`src/rtl/dbg_pkg.sv`:
```
// Shared constants for the byte-stream Wishbone debug bridge: frame opcodes,
// response bytes and parser/bus FSM state encodings.
package dbg_pkg;

  localparam logic [7:0] DBG_OP_RD   = 8'h52;  // 'R'
  localparam logic [7:0] DBG_OP_WR   = 8'h57;  // 'W'
  localparam logic [7:0] DBG_RSP_OK  = 8'h2B;  // '+'
  localparam logic [7:0] DBG_RSP_ERR = 8'h21;  // '!'

  localparam logic [2:0] ST_IDLE = 3'd0;
  localparam logic [2:0] ST_ADDR = 3'd1;
  localparam logic [2:0] ST_DATA = 3'd2;
  localparam logic [2:0] ST_BUS  = 3'd3;
  localparam logic [2:0] ST_RESP = 3'd4;

endpackage

```
`src/rtl/dbg_tx_serializer.sv`:
```
// Response serializer: loads a 32-bit word with a length of 1 or 4 bytes and
// emits it MSB-first over a valid/ready byte handshake.
module dbg_tx_serializer (
  input  logic        clk,
  input  logic        reset,
  input  logic        i_load,
  input  logic [31:0] i_word,
  input  logic        i_len4,
  input  logic        i_tx_ready,
  output logic [7:0]  o_tx_data,
  output logic        o_tx_valid,
  output logic        o_done
);

  logic [31:0] r_shift;
  logic [1:0]  r_left;   // bytes remaining after the one presented
  logic        r_valid;

  // NOTE: sequential state uses non-blocking assignments so every register samples pre-edge values.
  always_ff @(posedge clk or posedge reset) begin
    if (reset) begin
      r_shift <= '0;
      r_left  <= '0;
      r_valid <= 1'b0;
    end else if (i_load) begin
      r_shift <= i_word;
      r_left  <= i_len4 ? 2'd3 : 2'd0;
      r_valid <= 1'b1;
    end else if (r_valid && i_tx_ready) begin
      r_shift <= {r_shift[23:0], 8'h00};
      if (r_left == 2'd0) r_valid <= 1'b0;
      else                r_left  <= r_left - 2'd1;
    end
  end

  assign o_tx_data  = r_shift[31:24];
  assign o_tx_valid = r_valid;
  assign o_done     = r_valid && i_tx_ready && (r_left == 2'd0);

endmodule

```
`src/rtl/wb_dbg_master.sv`:
```
// Byte-stream to Wishbone classic debug master: parses 'R'/'W' frames and
// runs one 32-bit bus cycle per frame. Optional macro DBG_RX_TIMEOUT_EN.
module wb_dbg_master
  import dbg_pkg::*;
#(
  parameter int TIMEOUT_CYCLES = 1024,
  parameter int RX_IDLE_CYCLES = 100000
) (
  input  logic        clk,
  input  logic        reset,
  input  logic [7:0]  rx_data,
  input  logic        rx_valid,
  output logic [7:0]  tx_data,
  output logic        tx_valid,
  input  logic        tx_ready,
  output logic [31:0] wb_adr_o,
  output logic [31:0] wb_dat_o,
  input  logic [31:0] wb_dat_i,
  output logic [3:0]  wb_sel_o,
  output logic        wb_we_o,
  output logic        wb_cyc_o,
  output logic        wb_stb_o,
  input  logic        wb_ack_i,
  input  logic        wb_err_i,
  output logic        busy,
  output logic        overrun
);

  localparam int                WAIT_W    = $clog2(TIMEOUT_CYCLES);
  localparam logic [WAIT_W-1:0] WAIT_LAST = WAIT_W'(TIMEOUT_CYCLES - 1);

  logic [2:0]        r_state, w_state_nxt;
  logic              r_we, r_cyc, r_busy, r_overrun;
  logic [1:0]        r_cnt;
  logic [31:0]       r_adr, r_wdat, w_rsp_word;
  logic [WAIT_W-1:0] r_wait;
  logic              w_op_hit, w_last_byte, w_bus_end, w_rx_to, w_load, w_rsp_len4, w_tx_done;

  assign w_op_hit    = rx_valid && ((rx_data == DBG_OP_RD) || (rx_data == DBG_OP_WR));
  assign w_last_byte = rx_valid && (r_cnt == 2'd3);
  assign w_bus_end   = wb_err_i || wb_ack_i || (r_wait == WAIT_LAST);
  assign w_load      = (r_state == ST_BUS) && w_bus_end;

`ifdef DBG_RX_TIMEOUT_EN
  localparam int                IDLE_W    = $clog2(RX_IDLE_CYCLES);
  localparam logic [IDLE_W-1:0] IDLE_LAST = IDLE_W'(RX_IDLE_CYCLES - 1);
  logic              w_in_frame;
  logic [IDLE_W-1:0] r_idle;

  assign w_in_frame = (r_state == ST_ADDR) || (r_state == ST_DATA);
  assign w_rx_to    = w_in_frame && !rx_valid && (r_idle == IDLE_LAST);

  always_ff @(posedge clk or posedge reset) begin
    if (reset)                       r_idle <= '0;
    else if (rx_valid || !w_in_frame) r_idle <= '0;
    else                             r_idle <= r_idle + 1'b1;
  end
`else
  assign w_rx_to = 1'b0;
`endif

  // NOTE: every combinational output is defaulted first so no path infers a latch.
  always_comb begin
    w_state_nxt = r_state;
    case (r_state)
      ST_IDLE: if (w_op_hit) w_state_nxt = ST_ADDR;
      ST_ADDR: if (w_rx_to)           w_state_nxt = ST_IDLE;
               else if (w_last_byte) w_state_nxt = r_we ? ST_DATA : ST_BUS;
      ST_DATA: if (w_rx_to)           w_state_nxt = ST_IDLE;
               else if (w_last_byte) w_state_nxt = ST_BUS;
      ST_BUS:  if (w_bus_end) w_state_nxt = ST_RESP;
      ST_RESP: if (w_tx_done) w_state_nxt = ST_IDLE;
      default: w_state_nxt = ST_IDLE;
    endcase
  end

  // err beats ack; timeout (neither) also reports '!'
  always_comb begin
    w_rsp_word = {DBG_RSP_ERR, 24'h0};
    w_rsp_len4 = 1'b0;
    if (!wb_err_i && wb_ack_i) begin
      if (r_we) begin
        w_rsp_word = {DBG_RSP_OK, 24'h0};
      end else begin
        w_rsp_word = wb_dat_i;
        w_rsp_len4 = 1'b1;
      end
    end
  end

  always_ff @(posedge clk or posedge reset) begin
    if (reset) begin
      r_state   <= ST_IDLE;
      r_we      <= 1'b0;
      r_cnt     <= '0;
      r_adr     <= '0;
      r_wdat    <= '0;
      r_wait    <= '0;
      r_cyc     <= 1'b0;
      r_busy    <= 1'b0;
      r_overrun <= 1'b0;
    end else begin
      r_state   <= w_state_nxt;
      r_busy    <= (w_state_nxt != ST_IDLE);
      r_cyc     <= (w_state_nxt == ST_BUS);
      r_overrun <= rx_valid && ((r_state == ST_BUS) || (r_state == ST_RESP));
      r_wait    <= (r_state == ST_BUS) ? r_wait + 1'b1 : '0;
      if ((r_state == ST_IDLE) && w_op_hit) begin
        r_we  <= (rx_data == DBG_OP_WR);
        r_cnt <= 2'd0;
      end
      if (rx_valid && ((r_state == ST_ADDR) || (r_state == ST_DATA))) r_cnt <= r_cnt + 2'd1;
      if (rx_valid && (r_state == ST_ADDR)) r_adr  <= {r_adr[23:0], rx_data};
      if (rx_valid && (r_state == ST_DATA)) r_wdat <= {r_wdat[23:0], rx_data};
    end
  end

  dbg_tx_serializer u_tx (
    .clk        (clk),
    .reset      (reset),
    .i_load     (w_load),
    .i_word     (w_rsp_word),
    .i_len4     (w_rsp_len4),
    .i_tx_ready (tx_ready),
    .o_tx_data  (tx_data),
    .o_tx_valid (tx_valid),
    .o_done     (w_tx_done)
  );

  assign wb_adr_o = r_adr;
  assign wb_dat_o = r_wdat;
  assign wb_we_o  = r_we;
  assign wb_cyc_o = r_cyc;
  assign wb_stb_o = r_cyc;
  assign wb_sel_o = {4{r_cyc}};
  assign busy     = r_busy;
  assign overrun  = r_overrun;

endmodule

```
`config.mk`:
```
export PLATFORM = ihp-sg13g2
export DESIGN_NAME = wb_dbg_master
export DESIGN_NICKNAME = d
export VERILOG_FILES = /design/src/rtl/dbg_pkg.sv /design/src/rtl/dbg_tx_serializer.sv /design/src/rtl/wb_dbg_master.sv
export SDC_FILE = /design/constraint.sdc
export NUM_CORES = 1
export LEC_CHECK = 0
export BUFFER_PORTS_ARGS = -buffer_cell sg13g2_buf_2
export CORE_MARGIN = 22
export CORE_UTILIZATION = 54
export CTS_BUF_LIST = sg13g2_buf_16
export CTS_CLUSTER_DIAMETER = 50
export DETAILED_ROUTE_END_ITERATION = 12
export PLACE_DENSITY = 0.81
export SYNTH_ARGS = -nofsm -noshare
export SYNTH_HDL_FRONTEND = slang
export SYNTH_HIERARCHICAL = 1
export SYNTH_SLANG_ARGS = --single-unit
```
`constraint.sdc`:
```
create_clock -name clk -period 2.7 [get_ports clk]
set_input_delay 0.81 -clock clk [delete_from_list [all_inputs] [get_ports clk]]
set_output_delay 0.81 -clock clk [all_outputs]
set_load 0.05 [all_outputs]
```
=== Word level (Yosys, flattened, before mapping) ===
Cells that the tools add are included.

* Register bits after elaboration: 118
* Input port bits: 46
* Word-level logic and storage cells: 73

* $add $sub $neg: 3
* Equal/unequal tests: 10
* Mux-type cells: 23
* Reductions and logical operators: 25

{| class="wikitable"
|+ Operators with widths
! operator !! count
|-
| two-way mux 32 bit || 4
|-
| == test 8 x 7 -> 1 bit, second input constant || 2
|-
| two-way mux 3 bit || 5
|-
| one-hot mux 3 bit (5 select lines) || 1
|-
| two-way mux 2 bit || 6
|-
| logical AND 1 bit || 11
|-
| adder 10 x 1 -> 10 bit, second input constant || 1
|-
| == test 10 bit, second input constant || 1
|-
| two-way mux 10 bit || 1
|-
| == test 3 x 2 -> 1 bit, second input constant || 3
|-
| two-way mux 1 bit || 6
|-
| nonzero test 2 bit || 3
|-
| logical OR 1 bit || 5
|-
| AND reduction 2 bit || 2
|-
| == test 3 x 1 -> 1 bit, second input constant || 1
|-
| == test 3 bit, second input constant || 1
|-
| zero test 3 bit || 1
|-
| nonzero test 3 bit || 1
|-
| adder 2 x 1 -> 2 bit, second input constant || 1
|-
| == test 2 bit, second input constant || 1
|-
| zero test 2 bit || 1
|-
| != test 2 x 1 -> 1 bit, second input constant || 1
|-
| subtractor 2 x 1 -> 2 bit, second input constant || 1
|-
| zero test 1 bit || 1
|}

=== Depth between registers and ports, before layout ===
Gate-level depths: netlist of run 1.

* Word-level depth: 6
* Depth in mapped cells: 8

=== Cells and area by module ===
Netlist of run 1, hierarchy kept.

{| class="wikitable"
|+ By module, submodules not included
! module !! times used !! cells each !! area an instance (um^2) !! sequential area each (um^2)
|-
| wb_dbg_master || 1 || 278 || 6522.7 || 4066.1
|-
| dbg_tx_serializer || 1 || 138 || 3068.2 || 1714.6
|}

=== Worst setup path before layout of run 1 ===
OpenSTA, ideal clock, no wires.

* Path kind: in2reg
* From: input wb_ack_i
* To: register u_tx.r_shift[26]
* Library setup time: 0.118 ns
* Arrival time: 1.379 ns
* Required time: 2.582 ns
* Slack: 1.203 ns
* Stages: 5
* Path buffers: 2
* Cells stage by stage: nor3_1 nor2_1 buf_2 buf_1 mux2_1

* Cells in the longest elaborated chain, start to end: 4

{| class="wikitable"
|+ Ends and longest elaborated chain
! element !! RTL line !! text
|-
| start, declared || wb_dbg_master.sv:23 || <nowiki>input logic wb_ack_i,</nowiki>
|-
| logical OR 1 bit (*) (2 in series) || wb_dbg_master.sv:41 || <nowiki>assign w_bus_end = wb_err_i || wb_ack_i || (r_wait == WAIT_LAST);</nowiki>
|-
| logical AND 1 bit (*) || wb_dbg_master.sv:42 || <nowiki>assign w_load = (r_state == ST_BUS) && w_bus_end;</nowiki>
|-
| named net w_load || wb_dbg_master.sv:37 || <nowiki>logic w_op_hit, w_last_byte, w_bus_end, w_rx_to, w_load, w_rsp_len4, w_tx_done;</nowiki>
|-
| two-way mux 32 bit / nonzero test 2 bit (equally long branches) || n/a ||
|-
| end signal, assigned || dbg_tx_serializer.sv:26 || <nowiki>r_shift <= i_word;</nowiki>
|-
| end signal, assigned || dbg_tx_serializer.sv:30 || <nowiki>r_shift <= {r_shift[23:0], 8'h00};</nowiki>
|-
| end, declared || dbg_tx_serializer.sv:15 || <nowiki>logic [31:0] r_shift;</nowiki>
|}

Mark *: on every way through the listed nets, which the timed path passes. The rest lies on a longest branch.
A chain may end at the register's enable or synchronous reset.

=== Worst setup path after layout of run 1 ===
* From: register r_wait[5]
* To: register u_tx.r_shift[20]

* Cells in the longest elaborated chain, start to end: 4

{| class="wikitable"
|+ Ends and longest elaborated chain
! element !! RTL line !! text
|-
| start, declared || wb_dbg_master.sv:36 || <nowiki>logic [WAIT_W-1:0] r_wait;</nowiki>
|-
| start signal, assigned || wb_dbg_master.sv:107 || <nowiki>r_wait <= (r_state == ST_BUS) ? r_wait + 1'b1 : '0;</nowiki>
|-
| == test 10 bit (*) || wb_dbg_master.sv:41 ||
|-
| logical OR 1 bit (*) || wb_dbg_master.sv:41 ||
|-
| logical AND 1 bit (*) || wb_dbg_master.sv:42 ||
|-
| named net w_load || wb_dbg_master.sv:37 ||
|-
| two-way mux 32 bit / nonzero test 2 bit (equally long branches) || n/a ||
|}

Marked as above.

==> results, run 1 <==
- The initial antenna violation count was 0.
- Measured along the y axis, the die boundary spans around 180 um.
- Of the total power, combinational logic draws approximately 20%.
- The post-CTS repair timing setup buffer count is 0.
- The worst hold-check path type is flop to flop.
- Counting tap cells, the placed design contains a total of roughly 550 instances.
- Entering global routing, the biggest net connects 17 pins.
- The final setup skew is ~0.015 ns.
- After detailed routing, the average wire length per cell comes to approximately 31 um.
- Summing the sequential cell areas from Yosys gives around three fifths of the chip area.
- The number of global-route vias before repair is 3887.
- The worst-path maximum fanout is 8.
- Net switching is 24.7% of the power.
- The congestion estimate from routability-driven global placement came to about 0.54.
- Synthesis handed over a netlist of ~420 instances.
- The largest voltage drop on the vdd net is between 4 and 5 mV.
- Summed over all layers, the routed wires come to approximately 19000 um.
- The latest clock arrival within the worst-skew pair is about 0.29 ns.
- The minimum setup slack in the final design is between 0.9 and 1 ns.
- Counting every net in the synthesized netlist gives approximately 460.
- The vias per cell is around 6.0.
- The number of distinct library cells after synthesis is 32.
- The dominant synthesized flop cell is sg13g2_dfrbpq_1.
- The final hold violation count came to 0.
- The flow ran to the end, but the final reports show violations.
- For this run the aggregate overflow at the end of global routing stands at 0.
- The clock-pin slew reported for the worst setup and hold paths after clock tree synthesis is 0.02 ns.
- After synthesis, the cell types taking the most area are sg13g2_dfrbpq_1, sg13g2_mux2_1, sg13g2_and2_1.
- At the placement stage, the worst setup path has a slack of around 0.75 ns.
- The max-fanout violation count came to 1.
- The tool flagged a number of max-cap violations equal to 0.
- The power density relative to cell area is 661 nW/um^2.
- The final max-slew violation count was 0.
- In the global route stage, overall resource usage came out at under 10%.
- The type of destination of the critical path is a flop.
- Setup repair after global routing left no endpoint under its margin.
- Detailed placement ended at an HPWL of between 10000 and 15000 um.
- The number of sinks handled by clock tree synthesis is 118.
- The first global-routing pass estimated around 29000 um of wire.
- Summed over all cells, the static leakage comes to roughly 0.43 uW.
- Static timing analysis puts the maximum clock frequency at about 570 MHz.
- The initial utilization of the core area, before any placement, comes to 54.5%.
- The commonest cells after synthesis are sg13g2_dfrbpq_1, sg13g2_mux2_1, sg13g2_and2_1.
- The detail route stage leaves a number of antenna-violating nets equal to 0.
- The post-synthesis cell type with the largest combined area is sg13g2_dfrbpq_1.
- The synthesized area per cell is 23.1 sq um.
- In this run the tightest slew margin relative to its limit is 85.0%.
- During tapcell insertion the tool placed 0 well taps.
- The overall die width is 177 um.
- The slew at the pin closest to its max-slew limit is between 0.3 and 0.4 ns.
- Fill cells in the final layout number 660.
- The Yosys step of the flow raised 4 warnings.
- The full die area is between 30000 and 40000 sq um.
- The detailed-route DRC error count is 0.
- The checks that failed: max-fanout violations.
- TritonCTS built the clock tree.
- The category of the critical setup timing path is flop to flop.
- The clock network burns between 40% and 50% of the power.
- The post-synthesis cell area is roughly 9600 sq um.
- The post-layout minimum cycle time is roughly 1.7 ns.
- The worst setup path is launched from a flop.
- The CTS root buffer is sg13g2_buf_16.
- In this run the standard cell core region covers ~18000 sq um.
- The number of buffers on the longest clock path is 3.
- The first routing iteration left roughly 160 violations.
- In this run the tool buffered the top-level ports with 127 buffer cells.
- The total of flip-flops plus latches after synthesis is 118.
- The critical path arrival is roughly 1.9 ns.
- The portion of synthesized cell area occupied by the leading cell type is 60.3%.
- The final cell count without fillers is approximately 610.
- The pre-antenna-repair detailed-routing pass consisted of 4 iterations.
- Internal power comes to around 6500 uW.
- Summed over all nets, the switching power comes to 2120 uW.
- Hold repair after CTS inserted 0 buffers.
- After clock tree synthesis, the repair step resized 0 gates.
- The most common cell in the synthesized netlist is sg13g2_dfrbpq_1.
- The final critical path takes up about two thirds of the cycle.
- Power comes to 8590 uW.
- In the final layout, the share of cells above drive strength 1 is a little under a third.
- The top-level port count is roughly 130.
- The routed layout has roughly 3700 vias.
- The deepest level of the CTS H-tree is 5.
- The required arrival time at the worst endpoint is 2.85 ns.
- The worst hold slack across all endpoints is ~0.30 ns.
- The share of total power dissipated in sequential elements is between 30% and 40%.
- Relative to the synthesized area, the layout overhead comes to 35.5%.
- The row count is 35.
- Setup violations remaining at the end of the flow were counted as 0.
- The final layout contains 651 nets.
- The number of clock buffers inserted by TritonCTS is 49.
- The count of antenna diodes in the layout is 0.
- Summed over all failing endpoints, the final setup total negative slack is 0 ns.
==> final timing paths <==
kind	from	to	slack [ns]	depth (start not counted)
max	r_wait[5]	u_tx/r_shift[20]	0.95	7
min	wb_adr_o[4]	wb_adr_o[4]	0.30	2
max reg2reg	r_wait[5]	u_tx/r_shift[20]	0.95	7
min reg2reg	wb_adr_o[4]	wb_adr_o[4]	0.30	2
max in group asynchronous	reset	u_tx/r_shift[4]	1.21	4
min in group asynchronous	reset	u_tx/r_left[0]	0.92	2
==> power by group through the flow <==
stage                     combinational [uW]  clock (uW)  sequential [uW]
after floorplan                          739           0             3890
after global placement                  1660           0             3400
after detailed placement                1690           0             3430
after CTS                               1710        3480             3430
after global routing                    1780        3580             3470
final                                   1700        3460             3420
==> routing by layer <==
layer	GRT usage, %	wire (um)	up-vias
Metal1	-	-	1911
Metal2	22.3	11000	1715
Metal3	12.1	7840	63
Metal4	0	350	4
Metal5	0	19	-
==> per-stage QoR <==
stage | area, sq um | utilization (%)
detailed placement | 10700 | 60.9
floorplan | 9590 | -
global placement | 10700 | 60.9
global route | 13000 | 73.9
CTS | 13000 | 73.9
finish | 13000 | 73.9
==> critical path: stages (launching register included) <==
cell and delay [ns]:
sg13g2_dfrbpq_1 0.22, sg13g2_nand4_1 0.22, sg13g2_nor3_1 0.19, sg13g2_nor3_1 0.09
sg13g2_nor2_1 0.22, sg13g2_buf_1 0.21, sg13g2_buf_1 0.25, sg13g2_mux2_1 0.22
==> cell type report <==
class	count	area (sq um)	area share, %
inverters	8	43.5	0.335
clock inverters	10	54.4	0.419
multi-input cells	257	3420	26.3
repair buffers	171	1470	11.3
clock buffers	49	2220	17.1
flip-flops and latches	118	5780	44.5
==> sequential cells by signal (all words and copies together), names as in the netlist <==
register	count
r_state	3
wb_cyc_o	1
u_tx/o_tx_valid	1
r_cnt	2
overrun	1
r_wait	10
wb_we_o	1
wb_dat_o	32
u_tx/r_shift	32
u_tx/r_left	2
busy	1
wb_adr_o	32
==> cell families (layout without fill, tap and decap cells) <==
group / Yosys count / in the layout / synth area share [%]
flip-flops: 118 / 118 / 60.3
multiplexers: 112 / 112 / 21.3
AND/OR/NAND/NOR: 112 / 112 / 10.4
AO/OA/AOI/OAI: 23 / 23 / 2.42
XOR/XNOR: 10 / 10 / 1.51
buffers and inverters: 41 / 238 / 4.07
==> layout by cell type, fill, tap and decap left out, types with 2 or more instances in the layout <==
cell             count
sg13g2_nand2b_1     11
sg13g2_buf_16       49
sg13g2_xnor2_1       4
sg13g2_inv_1        18
sg13g2_buf_2       128
sg13g2_buf_1        43
sg13g2_nor3_1        4
sg13g2_nand2_1      28
sg13g2_a21o_1        3
sg13g2_nor2b_2       2
sg13g2_mux2_2        8
sg13g2_o21ai_1      16
sg13g2_xor2_1        6
sg13g2_nand4_1       5
sg13g2_mux2_1      104
sg13g2_nand3_1       4
sg13g2_nor2_1       18
sg13g2_dfrbpq_1    118
sg13g2_a221oi_1      2
sg13g2_and2_1       31
(Power assumes the default switching activity.)
==> run 2: changes to the inputs <==
--- a/config.mk
+++ b/config.mk
@@ -5,6 +5,7 @@
 export SDC_FILE = /design/constraint.sdc
 export NUM_CORES = 1
 export LEC_CHECK = 0
+export ABC_AREA = 1
 export BUFFER_PORTS_ARGS = -buffer_cell sg13g2_buf_2
 export CORE_MARGIN = 22
 export CORE_UTILIZATION = 54
==> constraint.sdc (replaced) <==
create_clock -name clk -period 1.8 [get_ports clk]
set_input_delay 0.54 -clock clk [delete_from_list [all_inputs] [get_ports clk]]
set_output_delay 0.54 -clock clk [all_outputs]
set_load 0.05 [all_outputs]
==> results, run 2 <==
- The Yosys warning count is 4.
- The total setup violations reported at the end of the flow is 0.
- The worst reg-to-reg path cell count is 14.
- The analysis attributes to cell leakage a power of about 0.42 uW.
- The portion of synthesized cell area occupied by the leading cell type is about three fifths.
- Of the total power, registers draw 39.5%.
- The number of global-route vias before repair is 4560.
- The count of antenna diodes in the layout is 0.
- Final hold analysis gives a worst-case slack of about 0.28 ns.
- The critical path arrival is approximately 1.8 ns.
- The worst register-to-register path ends at u_tx/r_shift[28].
- The global-route wire length before repair is about 32000 um.
- STA classifies the critical path startpoint as a flop.
- The H-tree was split into 5 levels.
- The TritonCTS clock tree is built.
- After detailed routing, the average wire length per cell comes to 26.5 um.
- The delay of the slowest cell on the worst path is about 0.2 ns.
- The floorplan step defined a die boundary enclosing 31700 sq um.
- The number of nets handed over by synthesis was about 630.
- The ratio of cells with drive above 1 in the final layout is roughly a quarter.
- The final max-slew violation count was 0.
- After synthesis, the mean cell area works out to roughly 17 sq um.
- The category of the critical setup timing path is flop to flop.
- The net switching component of the power is 2510 uW.
- Power spread over the standard cell area amounts to slightly above 800 nW/um^2.
- The run finished, with violations left.
- Using the TritonRoute via totals, the vias-per-cell ratio works out to between 5 and 6.
- The filler cells instantiated in the layout total 653.
- During placement, the flow inserted port buffers numbering 127.
- After floorplanning, the core was divided into 35 placement rows.
- The final antenna-violating net count is 0.
- The worst hold path begins at r_wait[0].
- Compared with the post-synthesis result, the final layout area differs by 37.0%.
- The worst-path maximum fanout is 8.
- The post-synthesis cell type with the largest combined area is sg13g2_dfrbpq_1.
- In the post-synthesis netlist, the biggest area contributors are sg13g2_dfrbpq_1, sg13g2_nand2_1, sg13g2_o21ai_1.
- The final hold violation count came to 0.
- The part of the total power dissipated in combinational logic is a little over an eighth.
- The area occupied by multi-input gates is roughly 3100 sq um.
- The global-route total usage across every layer is 8.92%.
- The most numerous cell type found on the critical path is sg13g2_nand2_1.
- The routed via count is between 4000 and 5000.
- The largest voltage drop on the vdd net is 7.14 mV.
- The library cell used most frequently in the layout, excluding fill and tap cells, is sg13g2_buf_2.
- The most used flip-flop cell after synthesis is sg13g2_dfrbpq_1.
- The clock drives around 120 sinks.
- At the pin with the least slew margin, the transition time is roughly 0.25 ns.
- The number of different library cells used by synthesis comes to 24.
- The total area inside the core boundary comes to 17700 sq um.
- Along the worst hold path, the cell count comes to 1.
- The post-layout minimum cycle time is roughly 1.7 ns.
- The sequential area share after synthesis is about three fifths.
- The number of cells after detailed placement is around 740.
- Walking the worst path, the cells encountered are nand2_2 -> nor3_2 -> nand3_1 -> nor3_2 -> nand3_1 -> nand2_1 -> nand2_1 -> inv_2 -> buf_8 -> buf_1 -> nand2_1 -> o21ai_1 -> nand2_1 -> nand2_1.
- The clock-pin slew reported for the worst setup and hold paths after clock tree synthesis is roughly 0.02 ns.
- The final period utilization is between 90% and 100%.
- The achievable clock frequency is between 600 and 700 MHz.
- The top cell types in the final layout, fill and taps aside, are sg13g2_buf_2, sg13g2_nand2_1, sg13g2_dfrbpq_1, sg13g2_inv_1, sg13g2_buf_1.
- For this configuration, the core starts out at a cell density of 54.7%.
- The number of max-cap violations is 0.
- The commonest cells after synthesis are sg13g2_nand2_1, sg13g2_dfrbpq_1, sg13g2_inv_1.
- The worst hold-check path type is flop to flop.
- The switching part of the total power is 22.8%.
- The clock share of power is 47.5%.
- The initial antenna violation count is 0.
- The final reports fail on max-fanout violations.
- The final RePlAce weighted congestion is 0.559.
- Global routing finished with a remaining overflow of 0.
- The clock passes through at most 3 buffers.
- The final cell count without fillers is ~800.
- In the final layout, flip-flops and latches occupy between 5000 and 6000 sq um.
- The number of tapcells is 0.
- For hold timing, the worst endpoint is r_wait[0].
- The cell at the slowest stage of the critical path is sg13g2_dfrbpq_1.
- The internal power is between 8000 and 9000 uW.
- After detailed placement, the total cell area comes to about 11000 sq um.
- The reg-to-reg startpoint is r_wait[0].
- The top-level port count is about 130.
- After detailed routing, the number of remaining DRC violations is 0.
- The finished cells cover about 13000 sq um.
- In this run the horizontal extent of the chip is between 150 and 200 um.
- The max-fanout violation count is 1.
- The final wirelength is 21300 um.
- The pre-antenna-repair detailed-routing pass consisted of 4 iterations.
- The placed wire-length estimate is between 10000 and 15000 um.
- Measured along the y axis, the die boundary spans about 180 um.
- The number of nets in the layout is 840.
- The tree is rooted in a sg13g2_buf_16.
- The mapped netlist covers about 9700 sq um.
- The synthesized design contains around 120 register bits.
- The final setup skew is between 0.02 and 0.025 ns.
- In this run the tightest slew margin relative to its limit is 90.1%.
- The largest net degree at the start of global routing is 17.
- Clock latency on the worst-skew pair, taken at its later pin, is 0.29 ns.
- The type of destination of the critical path is a flop.
- Counting the buffers created by CTS gives 49.
- The number of cells produced by synthesis is between 500 and 600.
- At the worst endpoint, the required time is 1.97 ns.
- The most common cell in the netlist is sg13g2_nand2_1.
- The detailed router finished its first iteration with around 240 violations.
- The reg-to-reg setup timing slack is 0.13 ns.
## run 2: repair_timing
action                                  4_1_cts  5_1_grt
setup buffers                                 0        6
hold buffers                                  0        0
endpoints found under the setup margin        1       32
pin swaps                                     0        4
resized for setup                             1        7
## run 2: through the flow
step	total power (uW)	setup WS, ns	utilization [%]	setup TNS, ns
4_1_cts	11000	0.0337	74.6	0
6_report	11000	0.134	75.0	0
3_5_place_dp	5760	0.0297	61.7	0
5_1_grt	11300	-0.0296	75.0	-0.0823
2_1_floorplan	5270	0.329	-	0
3_3_place_gp	5710	0.144	61.7	0
## run 2: power groups by stage
stage          Combinational (uW)  Sequential, uW  Clock, uW
2_1_floorplan                 452            4820          0
3_3_place_gp                 1370            4340          0
3_5_place_dp                 1400            4360          0
4_1_cts                      1430            4350       5240
5_1_grt                      1510            4380       5380
6_report                     1430            4350       5230
## run 2: worst max-delay path by stage
stage                                   to  depth (start not counted)  startpoint  slack, ns
after floorplan                       busy                          1       reset       0.33
after global placement    u_tx/r_shift[15]                         13   r_wait[2]       0.14
after detailed placement  u_tx/r_shift[14]                         13   r_wait[2]       0.03
after CTS                 u_tx/r_shift[18]                         13   r_wait[2]       0.03
after global routing      u_tx/r_shift[17]                         13   r_wait[0]      -0.03
final                     u_tx/r_shift[28]                         14   r_wait[0]       0.13
## run 2: per-layer routing
layer | GRT usage (%) | share of wire [%] | wire (um) | up-vias
Metal5 | 0 | 0 | 0 | -
Metal2 | 24.3 | 56 | 12000 | 2141
Metal3 | 12.7 | 40 | 8500 | 148
Metal1 | - | - | - | 2358
Metal4 | 0.102 | 3.6 | 764 | 0
## run 2: cell families (layout without fill, tap and decap cells)
| logic type | Yosys count | after routing | synth area share (%) |
|---|---|---|---|
| compound gates | 93 | 93 | 8.76 |
| mux | 16 | 16 | 2.99 |
| simple gates | 246 | 246 | 20.1 |
| flops | 118 | 118 | 59.6 |
| xor+xnor | 1 | 1 | 0.150 |
| buf+inv | 108 | 328 | 8.35 |
## run 2: area by class of cell
cell class                      instances  area share [%]
Sequential cell                       118            43.5
Clock inverter                         10           0.410
Timing Repair Buffer                  199            12.9
Clock buffer                           49            16.7
Inverter                               70            3.07
Multi-Input combinational cell        356            23.4
## run 2: worst max-delay path: cells and delay by family, from the launching register on
family / cells / cell delay (ns)
buffers and inverters: 3 / 0.31
and+or+nand+nor: 10 / 1.00
DFF: 1 / 0.20
AOI/OAI and AO/OA: 1 / 0.05
==> run 3: changes to the inputs <==
==> constraint.sdc (replaced) <==
create_clock -name clk -period 1.8 [get_ports clk]
set_input_delay 0.18 -clock clk [delete_from_list [all_inputs] [get_ports clk]]
set_output_delay 0.18 -clock clk [all_outputs]
set_load 0.05 [all_outputs]
==> results, run 3 (synthesis gave the netlist of run 2 again) <==
- The global-route total usage across every layer is 9.32%.
- For this block, the routed nets add up to around 22000 um of wire.
- The commonest non-fill, non-tap cell in the layout is sg13g2_buf_2.
- The routed via count is ~4700.
- Counting stages on the worst path, the most repeated cell is sg13g2_nand2_1.
- The number of hold buffers added after CTS is 0.
- The number of DRC markers after the initial detailed-route iteration is ~300.
- The relative slew slack is a little under nine tenths.
- The first global-routing pass estimated 33000 um of wire.
- The count of antenna diodes in the layout is 0.
- The slew at the pin closest to its max-slew limit is 0.344 ns.
- The die covers about 32000 sq um.
- For the worst setup path, the data arrival time is about 1.8 ns.
- The net count of the finished layout is roughly 840.
- The sum of overflow across all layers after global routing is 0.
- STA classifies the critical path startpoint as a flop.
- Routability-driven placement finished with a final weighted congestion of roughly 0.57.
- The initial antenna violation count was 0.
- Along the worst path, the maximum fanout reaches 7.
- The final sum of negative setup slack is 0 ns.
- The post-detailed-placement cell area is 10900 sq um.
- The number of max-cap violations is 0.
- The overall die width is around 180 um.
- The total setup violations reported at the end of the flow is 0.
- Pin placement for this block handled 128 I/O pins.
- During placement, the flow inserted port buffers numbering between 100 and 150.
- For this run, design rule violations remaining after detail routing come to 0.
- Detailed placement finished with a half-perimeter wire length of about 15000 um.
- The run finished, with violations left.
- After detailed placement, the design holds a cell count of 735.
- Relative to the synthesized area, the layout overhead comes to 36.6%.
- The final antenna-violating net count is 0.
- Static timing analysis puts the maximum clock frequency at around 610 MHz.
- In the final layout, the share of cells above drive strength 1 is between 20% and 30%.
- The finished layout holds 798 standard cells, fillers aside.
- The area of the core is 17700 sq um.
- The clock-pin slew reported for the worst setup and hold paths after clock tree synthesis is roughly 0.020 ns.
- The final reports fail on max-fanout violations.
- Dividing the detail-routed wire length by the instance count gives between 20 and 30 um.
- At the worst endpoint, the required time is around 2.0 ns.
- The die is between 150 and 200 um tall.
- The number of buffers on the longest clock path is 3.
- Dividing total power by cell area gives a power density of approximately 830 nW/um^2.
- The final max-slew violation count is 0.
- For this block, wires on Metal2 add up to approximately 12000 um.
- The number of global-route vias before repair came to roughly 4600.
- STA classifies the critical path endpoint as a flop.
- The vias per cell is between 5 and 6.
- The max-fanout violation count came to 1.
- Clock latency on the worst-skew pair, taken at its later pin, is between 0.2 and 0.3 ns.
- The CTS root buffer is sg13g2_buf_16.
- The final period utilization is ~90%.
- The largest voltage drop on the vdd net is around 6.7 mV.
- The tightest min-delay check is of the primary input to flop type.
- The final hold violation count is 0.
- TritonCTS built the clock tree.
- The delay of the slowest cell on the worst path is ~0.20 ns.
- Walking the worst path, the cells encountered are nand2_2 -> nor3_2 -> nand3_1 -> nor3_2 -> nand3_1 -> nand2_1 -> nand2_1 -> inv_2 -> buf_4 -> buf_1 -> nand2_1 -> o21ai_1 -> nand2_1 -> nand2_1.
- The largest net degree at the start of global routing is 17.
- Before antenna repair, the detailed router went through 5 iterations.
- For this floorplan the total number of well-tap instances is 0.
- The floorplan has 35 rows.
- The number of clock buffers inserted by TritonCTS is between 40 and 50.
- The final instance area is 13200 sq um.
- The length of routed Metal3 wiring is slightly below 9000 um.
- The highest layer touched by signal routing is Metal4.
- The category of the critical setup timing path is flop to flop.
- The smallest clock period supported by the final layout is computed as ~1.6 ns.
- The routed design uses ~970 um of Metal4 wire.
- After filler insertion, the fill cell instance count of the layout stands at 662.
- The number of sinks handled by clock tree synthesis is about 120.
- The cell leakage power is about 0.42 uW.
- CTS built an H-tree with a depth of 5.
- Once the floorplan was initialized, standard cells occupied approximately 55% of the core.
- In the layout the commonest cells are sg13g2_buf_2, sg13g2_nand2_1, sg13g2_dfrbpq_1, sg13g2_inv_1.
- The clock arrives with 0.0105 ns of skew.
- The cell at the slowest stage of the critical path is sg13g2_dfrbpq_1.
run 3: through the flow:
stage               util [%]  worst slack (ns)  hold slack, ns  power, uW
floorplan                  -             0.385           0.258       5270
global placement        61.6             0.161           0.267       5710
finish                  74.8             0.173           0.120      11000
global route            74.8           -0.0132           0.113      11300
CTS                     74.5            0.0169           0.106      11000
detailed placement      61.6            0.0615           0.280       5750
run 3: metal layers:
layer,vias to the layer above,track usage (%)
Metal3,135,13.1
Metal4,0,0.189
Metal1,2353,-
Metal5,-,0
Metal2,2234,25.6
run 3: cell type report:
type                    instances  area [sq um]  area share [%]
clock buffers                  49          2220            16.8
clock inverters                10          54.4           0.411
inverters                      70           408            3.08
multi-input cells             356          3110            23.5
flip-flops and latches        118          5780            43.6
repair buffers                195          1670            12.6
run 3: path summary, 6_finish.rpt:
check | startpoint | end | slack (ns) | cells past startpoint
setup / recovery | r_wait[0] | u_tx/r_shift[27] | 0.17 | 14
hold / removal | rx_valid | overrun | 0.12 | 3
setup reg to reg | r_wait[0] | u_tx/r_shift[27] | 0.17 | 14
hold reg to reg | r_wait[0] | r_wait[0] | 0.28 | 1
max in group asynchronous | reset | u_tx/r_shift[10] | 1.01 | 4
min in group asynchronous | reset | wb_adr_o[3] | 0.14 | 2
run 3: repair_timing:
action	in CTS	in global routing
resized for setup	0	8
setup buffers	0	4
setup endpoints to repair	0	35
run 3: where the power goes:
part	total (uW)	switching (uW)	internal (uW)
Combinational	1410	1010	399
Sequential	4360	210	4150
Clock	5250	1300	3950
Total	11000	2520	8500
run 3: critical path: cells and delay by family (launching register included):
kind | cells | cell delay (ns)
buffers and inverters | 3 | 0.30
flip-flops | 1 | 0.20
AO/OA/AOI/OAI | 1 | 0.05
AND/OR/NAND/NOR | 10 | 0.95
